File: config.mk
export PLATFORM = asap7
export DESIGN_NAME = uart_fifo_ctrl
export DESIGN_NICKNAME = d
export VERILOG_FILES = /design/src/rtl/uart_fifo_ctrl.sv
export SDC_FILE = /design/constraint.sdc
export NUM_CORES = 1
export LEC_CHECK = 0
export BUFFER_PORTS_ARGS = -buffer_cell BUFx4_ASAP7_75t_R
export CAP_MARGIN = 0
export CORE_ASPECT_RATIO = 1.5
export CORE_UTILIZATION = 65
export CORNER = TC
export DETAILED_ROUTE_END_ITERATION = 10
export GPL_TIMING_DRIVEN = 1
export PLACE_DENSITY = 0.95
export SYNTH_ARGS = -nofsm -noshare
export SYNTH_HDL_FRONTEND = slang
export SYNTH_SLANG_ARGS = --single-unit
File: constraint.sdc
# times in ps, capacitances in fF
create_clock -name clk -period 500 [get_ports clk]
set_input_delay 50 -clock clk [delete_from_list [all_inputs] [get_ports clk]]
set_output_delay 50 -clock clk [all_outputs]
set_load 1 [all_outputs]
File: src/rtl/uart_fifo_ctrl.sv
// uart_fifo_ctrl: bus-side front end for the serial UART core.
//   CPU writes are queued in a TX FIFO and handed to the core over start/din.
//   Each received byte is drained from the core (dout/has_byte/clr_hb) into
//   an RX FIFO. Four byte registers expose data, status/irq-enable and the
//   16-bit baud divisor.
// Ports:
//   clk, rst        clock, synchronous active-high reset
//   addr/wdata/we   register select, write data, write strobe
//   re/rdata        read strobe, registered read data (valid cycle after re)
//   irq             level interrupt (RX not empty / TX empty, per ie)
//   divisor         baud divisor to the core
//   uart_din/uart_start          TX handshake to the core
//   uart_busy                    core transmitter busy
//   uart_dout/uart_has_byte      received byte from the core
//   uart_clr_hb                  acknowledge of the received byte
//
// TX FSM
//   state   | meaning
//   TX_IDLE | waiting for a queued byte and an idle core
//   TX_ARM  | start issued, waiting for the core to raise busy
//   TX_SEND | frame in progress, waiting for busy to fall
// RX FSM
//   state   | meaning
//   RX_WAIT | waiting for has_byte
//   RX_ACK  | clr_hb sent, waiting for has_byte to drop
module uart_fifo_ctrl #(
  parameter int          AW        = 3,
  parameter logic [15:0] DIV_RESET = 16'd103
) (
  input  logic        clk,
  input  logic        rst,
  input  logic [1:0]  addr,
  input  logic [7:0]  wdata,
  input  logic        we,
  input  logic        re,
  output logic [7:0]  rdata,
  output logic        irq,
  output logic [15:0] divisor,
  output logic [7:0]  uart_din,
  output logic        uart_start,
  input  logic        uart_busy,
  input  logic [7:0]  uart_dout,
  input  logic        uart_has_byte,
  output logic        uart_clr_hb
);

  localparam int DEPTH = 1 << AW;

  typedef enum logic [1:0] {TX_IDLE, TX_ARM, TX_SEND} tx_state_t;
  typedef enum logic       {RX_WAIT, RX_ACK}          rx_state_t;

  tx_state_t r_tx_state;
  rx_state_t r_rx_state;

  logic [7:0]    r_tx_mem [DEPTH];
  logic [AW-1:0] r_tx_wp, r_tx_rp;
  logic [AW:0]   r_tx_cnt;
  logic [7:0]    r_rx_mem [DEPTH];
  logic [AW-1:0] r_rx_wp, r_rx_rp;
  logic [AW:0]   r_rx_cnt;

  logic [1:0] r_ie;
  logic       r_overrun;

  logic w_tx_full, w_tx_nempty, w_rx_full, w_rx_nempty;
  logic w_tx_push, w_tx_pop, w_rx_pop, w_rx_take, w_rx_push;
  logic w_tx_active, w_tx_empty;
  logic [7:0] w_status;

  // Count never exceeds DEPTH, so its MSB is set exactly when full.
  assign w_tx_full   = r_tx_cnt[AW];
  assign w_tx_nempty = (r_tx_cnt != '0);
  assign w_rx_full   = r_rx_cnt[AW];
  assign w_rx_nempty = (r_rx_cnt != '0);

  assign w_tx_push = we && (addr == 2'd0) && !w_tx_full;
  assign w_tx_pop  = (r_tx_state == TX_IDLE) && w_tx_nempty && !uart_busy;
  assign w_rx_pop  = re && (addr == 2'd0) && w_rx_nempty;
  assign w_rx_take = (r_rx_state == RX_WAIT) && uart_has_byte;
  // A full FIFO being popped on the same edge still has room for the byte.
  assign w_rx_push = w_rx_take && (!w_rx_full || w_rx_pop);

  assign w_tx_active = (r_tx_state != TX_IDLE);
  assign w_tx_empty  = !w_tx_nempty && (r_tx_state == TX_IDLE);
  assign w_status    = {3'b000, r_overrun, w_tx_active, w_tx_empty, w_tx_full, w_rx_nempty};

  // FIFO storage carries no reset; only pointers and counts matter.
  always_ff @(posedge clk) begin
    if (w_tx_push) r_tx_mem[r_tx_wp] <= wdata;
    if (w_rx_push) r_rx_mem[r_rx_wp] <= uart_dout;
  end

  always_ff @(posedge clk) begin
    if (rst) begin
      r_tx_wp  <= '0;
      r_tx_rp  <= '0;
      r_tx_cnt <= '0;
      r_rx_wp  <= '0;
      r_rx_rp  <= '0;
      r_rx_cnt <= '0;
    end else begin
      if (w_tx_push) r_tx_wp <= r_tx_wp + 1'b1;
      if (w_tx_pop)  r_tx_rp <= r_tx_rp + 1'b1;
      if (w_tx_push && !w_tx_pop)      r_tx_cnt <= r_tx_cnt + 1'b1;
      else if (!w_tx_push && w_tx_pop) r_tx_cnt <= r_tx_cnt - 1'b1;

      if (w_rx_push) r_rx_wp <= r_rx_wp + 1'b1;
      if (w_rx_pop)  r_rx_rp <= r_rx_rp + 1'b1;
      if (w_rx_push && !w_rx_pop)      r_rx_cnt <= r_rx_cnt + 1'b1;
      else if (!w_rx_push && w_rx_pop) r_rx_cnt <= r_rx_cnt - 1'b1;
    end
  end

  always_ff @(posedge clk) begin
    if (rst) begin
      r_tx_state <= TX_IDLE;
      uart_din   <= 8'h00;
      uart_start <= 1'b0;
    end else begin
      uart_start <= 1'b0;
      case (r_tx_state)
        TX_IDLE: if (w_tx_pop) begin
          uart_din   <= r_tx_mem[r_tx_rp];
          uart_start <= 1'b1;
          r_tx_state <= TX_ARM;
        end
        // Busy lags start by two cycles; never restart while waiting for it.
        TX_ARM:  if (uart_busy)  r_tx_state <= TX_SEND;
        TX_SEND: if (!uart_busy) r_tx_state <= TX_IDLE;
        default: r_tx_state <= TX_IDLE;
      endcase
    end
  end

  always_ff @(posedge clk) begin
    if (rst) begin
      r_rx_state  <= RX_WAIT;
      uart_clr_hb <= 1'b0;
    end else begin
      uart_clr_hb <= 1'b0;
      case (r_rx_state)
        RX_WAIT: if (uart_has_byte) begin
          uart_clr_hb <= 1'b1;
          r_rx_state  <= RX_ACK;
        end
        RX_ACK:  if (!uart_has_byte) r_rx_state <= RX_WAIT;
        default: r_rx_state <= RX_WAIT;
      endcase
    end
  end

  always_ff @(posedge clk) begin
    if (rst) begin
      rdata     <= 8'h00;
      irq       <= 1'b0;
      divisor   <= DIV_RESET;
      r_ie      <= 2'b00;
      r_overrun <= 1'b0;
    end else begin
      if (we) begin
        case (addr)
          2'd1:    r_ie          <= wdata[1:0];
          2'd2:    divisor[7:0]  <= wdata;
          2'd3:    divisor[15:8] <= wdata;
          default: ;
        endcase
      end
      if (re) begin
        case (addr)
          2'd0:    rdata <= w_rx_nempty ? r_rx_mem[r_rx_rp] : 8'h00;
          2'd1:    rdata <= w_status;
          2'd2:    rdata <= divisor[7:0];
          default: rdata <= divisor[15:8];
        endcase
      end
      // Set is ordered after clear so a dropped byte is never lost to a status read.
      if (re && (addr == 2'd1))  r_overrun <= 1'b0;
      if (w_rx_take && !w_rx_push) r_overrun <= 1'b1;
      irq <= (r_ie[0] & w_rx_nempty) | (r_ie[1] & w_tx_empty);
    end
  end

endmodule
==> flow_metrics.env, run 1 <==
export IMPL_outcome="finished clean"
export IMPL_worst_pin_slew_ps=177
export IMPL_yosysUniqueCellTypes=33
export IMPL_rsz0062_at_grt="no"
export IMPL_end_kind="flop"
export IMPL_nets=1079
export IMPL_drc=0
export IMPL_first_pass_iters=4
export IMPL_wl_per_cell_um=2.06
export IMPL_p_seq_frac=0.457
export IMPL_synth_nets=1065
export IMPL_yosysSeqAreaShare=0.424
export IMPL_yosys_area_share_simple=0.240
export IMPL_dr_wl_m4_um=181
export IMPL_grt_usage=0.115
export IMPL_synth_area_leaders="DFFHQNx1, NAND2x1, OA21x2"
export IMPL_p_leak_nw=135
export IMPL_critPathKind="reg2reg"
export IMPL_fin_skew_ps=7.06
export IMPL_fin_area_um2=143
export IMPL_stdcell_count=1194
export IMPL_synth_compound_area_share=0.219
export IMPL_grt_first_pass_wirelength_um=3940
export IMPL_yosysTopAreaCell="DFFHQNx1"
export IMPL_cp_startpoint="r_tx_cnt[1]"
export IMPL_drt_initial_drc_count=167
export IMPL_drive_gt1_frac=0.352
export IMPL_worstSkewPairLatency_ps=88
export IMPL_r2r_slack_ps=152
export IMPL_grt_pass1_vias=8190
export IMPL_fin_setup_tns_ps=0
export IMPL_synth_seq_cells=192
export IMPL_cts_path_max_buffers=2
export IMPL_arrival_ps=421
export IMPL_die_x_um=13.6
export IMPL_whs_ps=5.25
export IMPL_cp_required_ps=572
export IMPL_wl_m2_um=769
export IMPL_synthesis_instances=1039
export IMPL_worstPathMaxFanout=3
export IMPL_cts_tree="done"
export IMPL_drv_slew=0
export IMPL_powerDensity_mw_per_mm2=9630
export IMPL_power_switching_w=0.000400
export IMPL_p_int_w=0.000975
export IMPL_combPwrFrac=0.243
export IMPL_dp_cells=1146
export IMPL_worst_r2r_cell_count=10
export IMPL_power_frac_clock=0.300
export IMPL_reg2reg_to="r_tx_cnt[3]"
export IMPL_swShare=0.291
export IMPL_area_delta_synth_final_pct=8.05
export IMPL_wl_um=2460
export IMPL_ir_drop_v=0.00376
export IMPL_fmax_mhz=2870
export IMPL_cap_violations=0
export IMPL_vias_per_cell=7.37
export IMPL_cts_reportedPaths_clkPinSlew_ps=19
export IMPL_place_gp_congestion=0.571
export IMPL_wl_m3_um=1460
export IMPL_die_area_um2=266
export IMPL_numCtsBuffers=17
export IMPL_numPortBuffers=58
export IMPL_setup_viol=0
export IMPL_n_antenna_cell=0
export IMPL_synth_xor_area_frac=0.0121
export IMPL_pin_count=59
export IMPL_syn_area_um2=132
export IMPL_synth_top_cell_area_share=0.424
export IMPL_synthAdderAreaFrac=0.00309
export IMPL_relSlewSlack=0.446
export IMPL_yosys_top_cells_count="NAND2x1, DFFHQNx1, OA21x2, INVx1, OA211x2"
export IMPL_hpwlAfterDp_um=1640
export IMPL_placed_area_um2=134
export IMPL_num_rows=64
export IMPL_critPathLaunchType="flop"
export IMPL_initial_core_util=0.659
export IMPL_critical_path_endpoint="r_tx_cnt[3]"
export IMPL_synth_warning_count=1
export IMPL_synth_comb_area_leader="simple AND/OR/NAND/NOR gates"
export IMPL_period_needed_ps=348
export IMPL_postCtsSetupBuffers=0
export IMPL_synth_async_reset_ratio=0
export IMPL_ant_nets=0
export IMPL_finalHoldViolations=0
export IMPL_cts_htree_levels=4
export IMPL_post_cts_resized=0
export IMPL_synth_area_per_cell_um2=0.127
export IMPL_overflow=0
export IMPL_die_height_um=19.5
export IMPL_min_path_type="in2reg"
export IMPL_fin_crit_sh=0.697
export IMPL_synth_flop_cell="DFFHQNx1"
export IMPL_cts_sinks=192
export IMPL_rr_startpoint="r_tx_cnt[1]"
export IMPL_vias=8794
export IMPL_grt_max_degree=40
export IMPL_yosysMostFrequentCell="NAND2x1"
export IMPL_p_total_w=0.00138
export IMPL_coreArea_um2=201
export IMPL_clockRootBuffer="BUFx4"
==> layer usage <==
metal,global-route usage,share of wire
M2,0.222,0.31
M3,0.276,0.59
M4,0.0266,0.074
M5,0.0221,0.019
M6,0,0
M7,0,0
==> power groups by stage <==
stage / Combinational (W) / Clock [W] / Sequential [W]
final: 0.000334 / 0.000413 / 0.000628
after global routing: 0.000348 / 0.000425 / 0.000632
after CTS: 0.000332 / 0.000412 / 0.000629
after detailed placement: 0.000327 / 0 / 0.000645
after global placement: 0.000322 / 0 / 0.000643
after floorplan: 0.000298 / 0 / 0.000626
==> registers in the layout, indices dropped and copies added (netlist names), named ones only <==
signal,count
r_rx_mem,64
uart_clr_hb,1
irq,1
r_rx_wp,3
divisor,16
r_rx_cnt,4
uart_din,8
r_rx_rp,3
r_tx_cnt,4
r_tx_rp,3
r_tx_state,2
r_overrun,1
r_tx_mem,64
rdata,8
r_ie,2
r_tx_wp,3
uart_start,1
r_rx_state,1
==> layout by cell type (no fill, tap or decap), drive strengths merged <==
| cell | instances |
|---|---|
| NAND2 | 214 |
| DFFHQN | 192 |
| OA21 | 139 |
| INV | 132 |
| BUF | 99 |
| OA211 | 83 |
| OR3 | 51 |
| NOR2 | 26 |
| AO21 | 26 |
| AND3 | 18 |
| AND2 | 14 |
| OR2 | 13 |
| AO32 | 9 |
| OR5 | 9 |
| XNOR2 | 6 |
| AND4 | 5 |
| OAI21 | 5 |
| OR4 | 5 |
| CKINVDC | 5 |
| XOR2 | 4 |
| AOI21 | 2 |
| AO221 | 2 |
| FA | 2 |
| NOR3 | 1 |
| AOI211 | 1 |
| OA31 | 1 |
| OAI22 | 1 |
| OA33 | 1 |
==> worst max-delay path, stage by stage (launching register included) <==
cell and delay (ps):
DFFHQNx1 63, AND4x1 43, OR3x1 25, NAND2x1 23, FAx1 31, INVx1 19
FAx1 33, INVx1 19, OR4x1 41, OAI21x1 10, OA21x2 25
==> cell type report <==
cell class / count / area [µm²]
Timing Repair Buffer: 78 / 7.55
Clock inverter: 11 / 2.46
Inverter: 126 / 5.51
Multi-Input combinational cell: 638 / 62.8
Tap cell: 128 / 3.73
Clock buffer: 21 / 4.75
Fill cell: 813 / 57.8
Sequential cell: 192 / 56.0
==> how the worst min path moves through the flow <==
stage	from	to	slack, ps	depth (start not counted)
2_1_floorplan	uart_busy	r_tx_state[1]	52	1
3_3_place_gp	r_rx_mem[4][0]	r_rx_mem[4][0]	65	2
3_5_place_dp	r_rx_mem[4][0]	r_rx_mem[4][0]	65	2
4_1_cts	uart_dout[0]	r_rx_mem[3][0]	0.2	2
5_1_grt	wdata[1]	r_tx_mem[6][1]	1	2
6_report	uart_busy	r_tx_state[1]	5	3
==> metrics by stage <==
| step | utilization | setup slack, ps |
|---|---|---|
| 2_1_floorplan | - | 151 |
| 3_3_place_gp | 0.670 | 130 |
| 3_5_place_dp | 0.670 | 118 |
| 4_1_cts | 0.709 | 150 |
| 5_1_grt | 0.712 | 140 |
| 6_report | 0.712 | 152 |
==> kinds of logic (layout without fill, tap and decap cells) <==
group,count (synthesis),in the layout
compound gates,270,270
xor+xnor,10,10
fa+ha+maj,2,2
buf+inv,209,236
flops,192,192
simple gates,356,356
==> repair_timing <==
| action | 4_1_cts | 5_1_grt |
|---|---|---|
| hold endpoints to repair | 35 | 29 |
| hold buffers | 9 | 7 |
| setup endpoints to repair | 0 | 0 |
(Power assumes the default switching activity.)
==> run 2, diff against run 1 <==
--- a/config.mk
+++ b/config.mk
@@ -8,11 +8,11 @@
 export BUFFER_PORTS_ARGS = -buffer_cell BUFx4_ASAP7_75t_R
 export CAP_MARGIN = 0
 export CORE_ASPECT_RATIO = 1.5
-export CORE_UTILIZATION = 65
+export CORE_UTILIZATION = 61
 export CORNER = TC
 export DETAILED_ROUTE_END_ITERATION = 10
 export GPL_TIMING_DRIVEN = 1
-export PLACE_DENSITY = 0.95
+export PLACE_DENSITY = 0.93
 export SYNTH_ARGS = -nofsm -noshare
 export SYNTH_HDL_FRONTEND = slang
 export SYNTH_SLANG_ARGS = --single-unit
==> constraint.sdc (replaced) <==
# times in ps, capacitances in fF
create_clock -name clk -period 352 [get_ports clk]
set_input_delay 35.2 -clock clk [delete_from_list [all_inputs] [get_ports clk]]
set_output_delay 35.2 -clock clk [all_outputs]
set_load 1 [all_outputs]
==> run 2 against run 1 <==
- worst setup slack worse by 140 ps
- critical path type unchanged
- via count up 0.77%
- register-to-register slack worse by 140 ps
- critical path depth did not move
==> flow_metrics.env, run 2 (same netlist as run 1, synthesis figures left out) <==
export IMPL_critPathLaunchType="flop"
export IMPL_cts_sinks=192
export IMPL_cp_cell_sequence="AND4x1, OR3x1, NAND2x1, FAx1, INVx1, FAx1, INVx1, OR4x1, OAI21x1, OA21x2"
export IMPL_cap_violations=0
export IMPL_hpwlAfterDp_um=1710
export IMPL_end_kind="flop"
export IMPL_cts_htree_levels=4
export IMPL_overflow=0
export IMPL_grt_usage=0.108
export IMPL_fin_crit_sh=0.966
export IMPL_arrival_ps=415
export IMPL_pin_count=59
export IMPL_critPathKind="reg2reg"
export IMPL_powerDensity_mw_per_mm2=13200
export IMPL_drive_gt1_frac=0.372
export IMPL_cts_reportedPaths_clkPinSlew_ps=19
export IMPL_vias=8862
export IMPL_numCtsBuffers=17
export IMPL_worst_pin_slew_ps=168
export IMPL_grt_max_degree=35
export IMPL_first_pass_iters=4
export IMPL_ant_nets=0
export IMPL_ir_drop_v=0.00403
export IMPL_wl_per_cell_um=2.01
export IMPL_drt_initial_drc_count=247
export IMPL_placed_area_um2=136
export IMPL_fin_skew_ps=7.55
export IMPL_worstSkewPairLatency_ps=88
export IMPL_die_area_um2=281
export IMPL_cp_slowest_stage_delay_ps=63
export IMPL_min_path_type="in2reg"
export IMPL_wl_um=2480
export IMPL_die_height_um=20.0
export IMPL_outcome="finished clean"
export IMPL_reg_largest_list="r_rx_mem: 64 flops, r_tx_mem: 64 flops, divisor: 16 flops"
export IMPL_n_fill_cell=973
export IMPL_fin_area_um2=144
export IMPL_final_common_cell="NAND2x1"
export IMPL_coreArea_um2=214
export IMPL_fmax_mhz=2940
export IMPL_clockRootBuffer="BUFx4"
export IMPL_grt_pass1_vias=8403
export IMPL_nets=1114
export IMPL_drc=0
export IMPL_area_delta_synth_final_pct=9.15
export IMPL_p_total_w=0.00190
export IMPL_final_cell_mix="NAND2x1, DFFHQNx1, OA21x2"
export IMPL_period_needed_ps=340
export IMPL_finalHoldViolations=0
export IMPL_worstPathMaxFanout=3
export IMPL_setup_viol=0
export IMPL_multi_input_area_um2=62.8
export IMPL_cts_tree="done"
export IMPL_regArea_um2=56.0
export IMPL_num_rows=66
export IMPL_p_leak_nw=138
export IMPL_numPortBuffers=58
export IMPL_whs_ps=4.79
export IMPL_n_antenna_cell=0
export IMPL_post_cts_resized=0
export IMPL_drv_slew=0
export IMPL_cts_path_max_buffers=2
export IMPL_die_x_um=14.0
export IMPL_cp_required_ps=427
export IMPL_relSlewSlack=0.476
export IMPL_vias_per_cell=7.19
export IMPL_grt_first_pass_wirelength_um=3940
export IMPL_initial_core_util=0.619
export IMPL_crit_slowest_cell="DFFHQNx1"
export IMPL_place_gp_congestion=0.574
run 2: changes by cell type in the layout (fill, tap and decap cells not counted), sizes merged:
cell     before  now
CKINVDC       5    2
BUF          99  135
INV         132  134
run 2: timing repair:
action                                 4_1_cts  5_1_grt
hold buffers                                24        6
endpoints found under the hold margin      149       26
setup endpoints to repair                    0        1
setup buffers                                0        3
run 2: path summary, 6_finish.rpt:
path	start	endpoint	slack, ps	cells after the start
worst max-delay path	r_tx_cnt[1]	r_tx_cnt[3]	12	10
worst min-delay path	uart_dout[4]	r_rx_mem[2][4]	5	3
worst max register to register	r_tx_cnt[1]	r_tx_cnt[3]	12	10
worst min register to register	r_tx_state[1]	r_tx_state[0]	64	1
run 2: layout make-up:
type	instances	share of cell area
clock buffer	22	0.0286
clock inverter	10	0.0108
inverter	126	0.0382
multi-input combinational	638	0.435
sequential	192	0.388
tap	132	0.0267
timing repair buffer	113	0.0722
run 2: power by group:
| part | switching [W] | internal [W] | total (W) |
|---|---|---|---|
| logic | 0.000226 | 0.000282 | 0.000508 |
| registers | 0.0000700 | 0.000803 | 0.000873 |
| clock network | 0.000256 | 0.000260 | 0.000516 |
run 2: stage by stage:
| stage | setup TNS (ps) | setup WS (ps) | std cells | util |
|---|---|---|---|---|
| 2_1_floorplan | 0 | 3.19 | 1039 | - |
| 3_3_place_gp | 0 | 18.8 | 1168 | 0.637 |
| 3_5_place_dp | 0 | 12.4 | 1168 | 0.637 |
| 4_1_cts | 0 | 9.15 | 1224 | 0.672 |
| 5_1_grt | -0.156 | -0.156 | 1233 | 0.675 |
| 6_report | 0 | 11.8 | 1233 | 0.675 |
run 2: layer usage:
metal	wire [µm]	vias up	track usage
M1	-	3512	-
M2	805	4793	0.212
M3	1400	480	0.251
M4	201	77	0.0248
M5	69	0	0.0309
M6	0	0	0
M7	0	-	0
run 2: worst max-delay path, delay by kind of cell (launching register included):
family	cells	cell delay (ps)
DFF	1	63
AOI/OAI and AO/OA	2	33
adders and majority gates	2	61
and+or+nand+nor	4	134
buffers and inverters	2	38
==> run 3, diff against run 2 <==
--- a/config.mk
+++ b/config.mk
@@ -5,6 +5,7 @@
 export SDC_FILE = /design/constraint.sdc
 export NUM_CORES = 1
 export LEC_CHECK = 0
+export ABC_AREA = 1
 export BUFFER_PORTS_ARGS = -buffer_cell BUFx4_ASAP7_75t_R
 export CAP_MARGIN = 0
 export CORE_ASPECT_RATIO = 1.5
==> run 3 against run 2 <==
- register-to-register slack better by 31 ps
- non-clock buffer count increased by 4
- worst setup slack gained 31 ps
- clock power is 3.9% higher
- first-iteration DRC count rose by 6.9%
==> flow_metrics.env, run 3 <==
export IMPL_synth_warning_count=1
export IMPL_r2r_slack_ps=43
export IMPL_multi_input_area_um2=65.5
export IMPL_die_area_um2=282
export IMPL_hold_path_end="r_rx_mem[1][3]"
export IMPL_synth_flop_cell="DFFHQNx1"
export IMPL_worstSkewPairLatency_ps=89
export IMPL_p_seq_frac=0.448
export IMPL_synth_area_per_cell_um2=0.128
export IMPL_dp_cells=1180
export IMPL_outcome="finished clean"
export IMPL_cts_htree_levels=4
export IMPL_period_needed_ps=309
export IMPL_yosys_top_cells_count="DFFHQNx1, AO21x1, NAND2x1, NOR2x1, INVx1"
export IMPL_grt_max_degree=42
export IMPL_die_x_um=14.1
export IMPL_overflow=0
export IMPL_arrival_ps=383
export IMPL_relSlewSlack=0.536
export IMPL_worstPathMaxFanout=6
export IMPL_whs_path_depth=4
export IMPL_wl_um=2440
export IMPL_die_height_um=20.1
export IMPL_syn_area_um2=133
export IMPL_vias=8745
export IMPL_yosysSeqAreaShare=0.421
export IMPL_synth_nets=1068
export IMPL_numCtsBuffers=17
export IMPL_layout_setup_ws_ps=43.2
export IMPL_place_gp_congestion=0.571
export IMPL_ir_drop_v=0.00433
export IMPL_cts_path_max_buffers=2
export IMPL_pin_count=59
export IMPL_drive_gt1_frac=0.250
export IMPL_reg2reg_to="r_tx_cnt[3]"
export IMPL_synth_top_cell_area_share=0.421
export IMPL_grt_first_pass_wirelength_um=3940
export IMPL_cts_reportedPaths_clkPinSlew_ps=18
export IMPL_grt_usage=0.108
export IMPL_nets=1131
export IMPL_vias_per_cell=7.00
export IMPL_setup_viol=0
export IMPL_yosysMostFrequentCell="DFFHQNx1"
export IMPL_finalHoldViolations=0
export IMPL_synth_seq_cells=192
export IMPL_p_leak_nw=135
export IMPL_hold_start="uart_dout[3]"
export IMPL_final_cell_mix="DFFHQNx1, AO21x1, NAND2x1"
export IMPL_regArea_um2=56.0
export IMPL_rsz0062_at_grt="no"
export IMPL_fin_area_um2=147
export IMPL_fin_crit_sh=0.877
export IMPL_worst_r2r_cell_count=12
export IMPL_numPortBuffers=58
export IMPL_cap_violations=0
export IMPL_powerDensity_mw_per_mm2=13600
export IMPL_place_worst_setup_slack_ps=39.7
export IMPL_fin_skew_ps=7.98
export IMPL_fin_setup_tns_ps=0
export IMPL_hpwlAfterDp_um=1790
export IMPL_initial_core_util=0.623
export IMPL_reg_largest_list="r_rx_mem: 64 flops, r_tx_mem: 64 flops, divisor: 16 flops"
export IMPL_synthesis_instances=1042
export IMPL_power_frac_clock=0.270
export IMPL_drt_initial_drc_count=264
export IMPL_end_kind="flop"
export IMPL_placed_area_um2=138
export IMPL_utilization=0.686
export IMPL_critPathLaunchType="flop"
export IMPL_rr_startpoint="r_tx_state[0]"
export IMPL_power_switching_w=0.000610
export IMPL_ant_nets=0
export IMPL_stdcell_count=1250
export IMPL_clockRootBuffer="BUFx4"
export IMPL_p_int_w=0.00138
export IMPL_worst_pin_slew_ps=149
export IMPL_synth_async_reset_ratio=0
export IMPL_first_pass_iters=4
export IMPL_drv_slew=0
export IMPL_cts_sinks=192
export IMPL_cp_required_ps=427
export IMPL_combPwrFrac=0.282
export IMPL_min_path_type="in2reg"
export IMPL_cts_tree="done"
export IMPL_wl_per_cell_um=1.95
export IMPL_coreArea_um2=214
export IMPL_n_antenna_cell=0
export IMPL_synth_area_leaders="DFFHQNx1, AO21x1, AOI21x1"
export IMPL_yosysUniqueCellTypes=32
export IMPL_final_common_cell="DFFHQNx1"
export IMPL_fmax_mhz=3240
export IMPL_area_delta_synth_final_pct=10.1
export IMPL_n_fill_cell=986
export IMPL_yosysTopAreaCell="DFFHQNx1"
export IMPL_swShare=0.307
export IMPL_critPathKind="reg2reg"
export IMPL_num_rows=66
export IMPL_grt_pass1_vias=8348
export IMPL_post_cts_resized=0
export IMPL_drc=0
==> run 3: cell count changes in the layout (fill, tap and decap cells not counted), moves of 22 or more <==
| cell | change |
|---|---|
| OR3x1 | -25 |
| NOR2x1 | +79 |
| NAND2x1 | -94 |
| AOI21x1 | +98 |
| INVx1 | -22 |
| OA21x2 | -70 |
| OA211x2 | -66 |
| AO21x1 | +120 |
==> run 3: cells by family (layout without fill, tap and decap cells) <==
logic type                 count (synthesis)  after routing  share of synthesized area
AOI/OAI and AO/OA                        357            357                      0.276
and+or+nand+nor                          309            309                      0.209
DFF                                      192            192                      0.421
buffers and inverters                    179            255                     0.0876
xor gates and xnor gates                   3              3                    0.00362
adders and majority gates                  2              2                    0.00307
==> run 3: layer usage <==
layer,global-route usage,wire length (µm),vias up
M1,-,-,3532
M2,0.212,789,4713
M3,0.253,1400,435
M4,0.0245,170,65
M5,0.0314,80,0
M6,0,0,0
M7,0,0,-
==> run 3: worst max-delay path: stages, from the launching register on <==
cell and delay, ps:
DFFHQNx1 61, AND2x2 33, NAND2x1 16, NOR2x2 24, INVx3 12, NAND2x1 23, FAx1 25, INVx1 18
FAx1 19, INVx1 15, NOR2x1 16, AND2x2 23, NOR2x1 11
==> run 3: final cells by class <==
cell class,count,share of cell area
Clock buffer,25,0.0330
Clock inverter,7,0.00637
Inverter,106,0.0319
Multi-Input combinational cell,671,0.447
Sequential cell,192,0.382
Tap cell,132,0.0263
Timing Repair Buffer,117,0.0734
==> run 3: worst max-delay path by stage <==
| stage | slack, ps | to | cells past startpoint | from |
|---|---|---|---|---|
| 6_report | 43 | r_tx_cnt[3] | 12 | r_tx_state[0] |
| 5_1_grt | 34 | r_tx_cnt[3] | 12 | r_tx_state[0] |
| 4_1_cts | 43 | r_tx_cnt[3] | 12 | r_tx_state[0] |
| 3_5_place_dp | 40 | r_tx_cnt[3] | 12 | r_tx_state[0] |
| 3_3_place_gp | 47 | r_tx_cnt[3] | 12 | r_tx_state[0] |
| 2_1_floorplan | 4 | r_tx_cnt[3] | 12 | r_tx_cnt[3] |
==> run 3: timing repair <==
action                    CTS  global route
setup buffers               0             0
hold buffers               28            10
hold endpoints to repair  129            25
==> run 3: power groups by stage <==
stage | registers (W) | clock network [W] | logic (W)
2_1_floorplan | 0.000904 | 0 | 0.000472
3_3_place_gp | 0.000912 | 0 | 0.000542
3_5_place_dp | 0.000914 | 0 | 0.000550
4_1_cts | 0.000891 | 0.000539 | 0.000557
5_1_grt | 0.000895 | 0.000556 | 0.000584
6_report | 0.000890 | 0.000536 | 0.000560
==> run 3: per-stage QoR <==
stage / total power [W] / hold WS (ps)
detailed placement: 0.00146 / 53.0
CTS: 0.00199 / 0.0146
global placement: 0.00145 / 51.9
floorplan: 0.00138 / 38.5
global route: 0.00204 / 0.255
finish: 0.00199 / 3.76
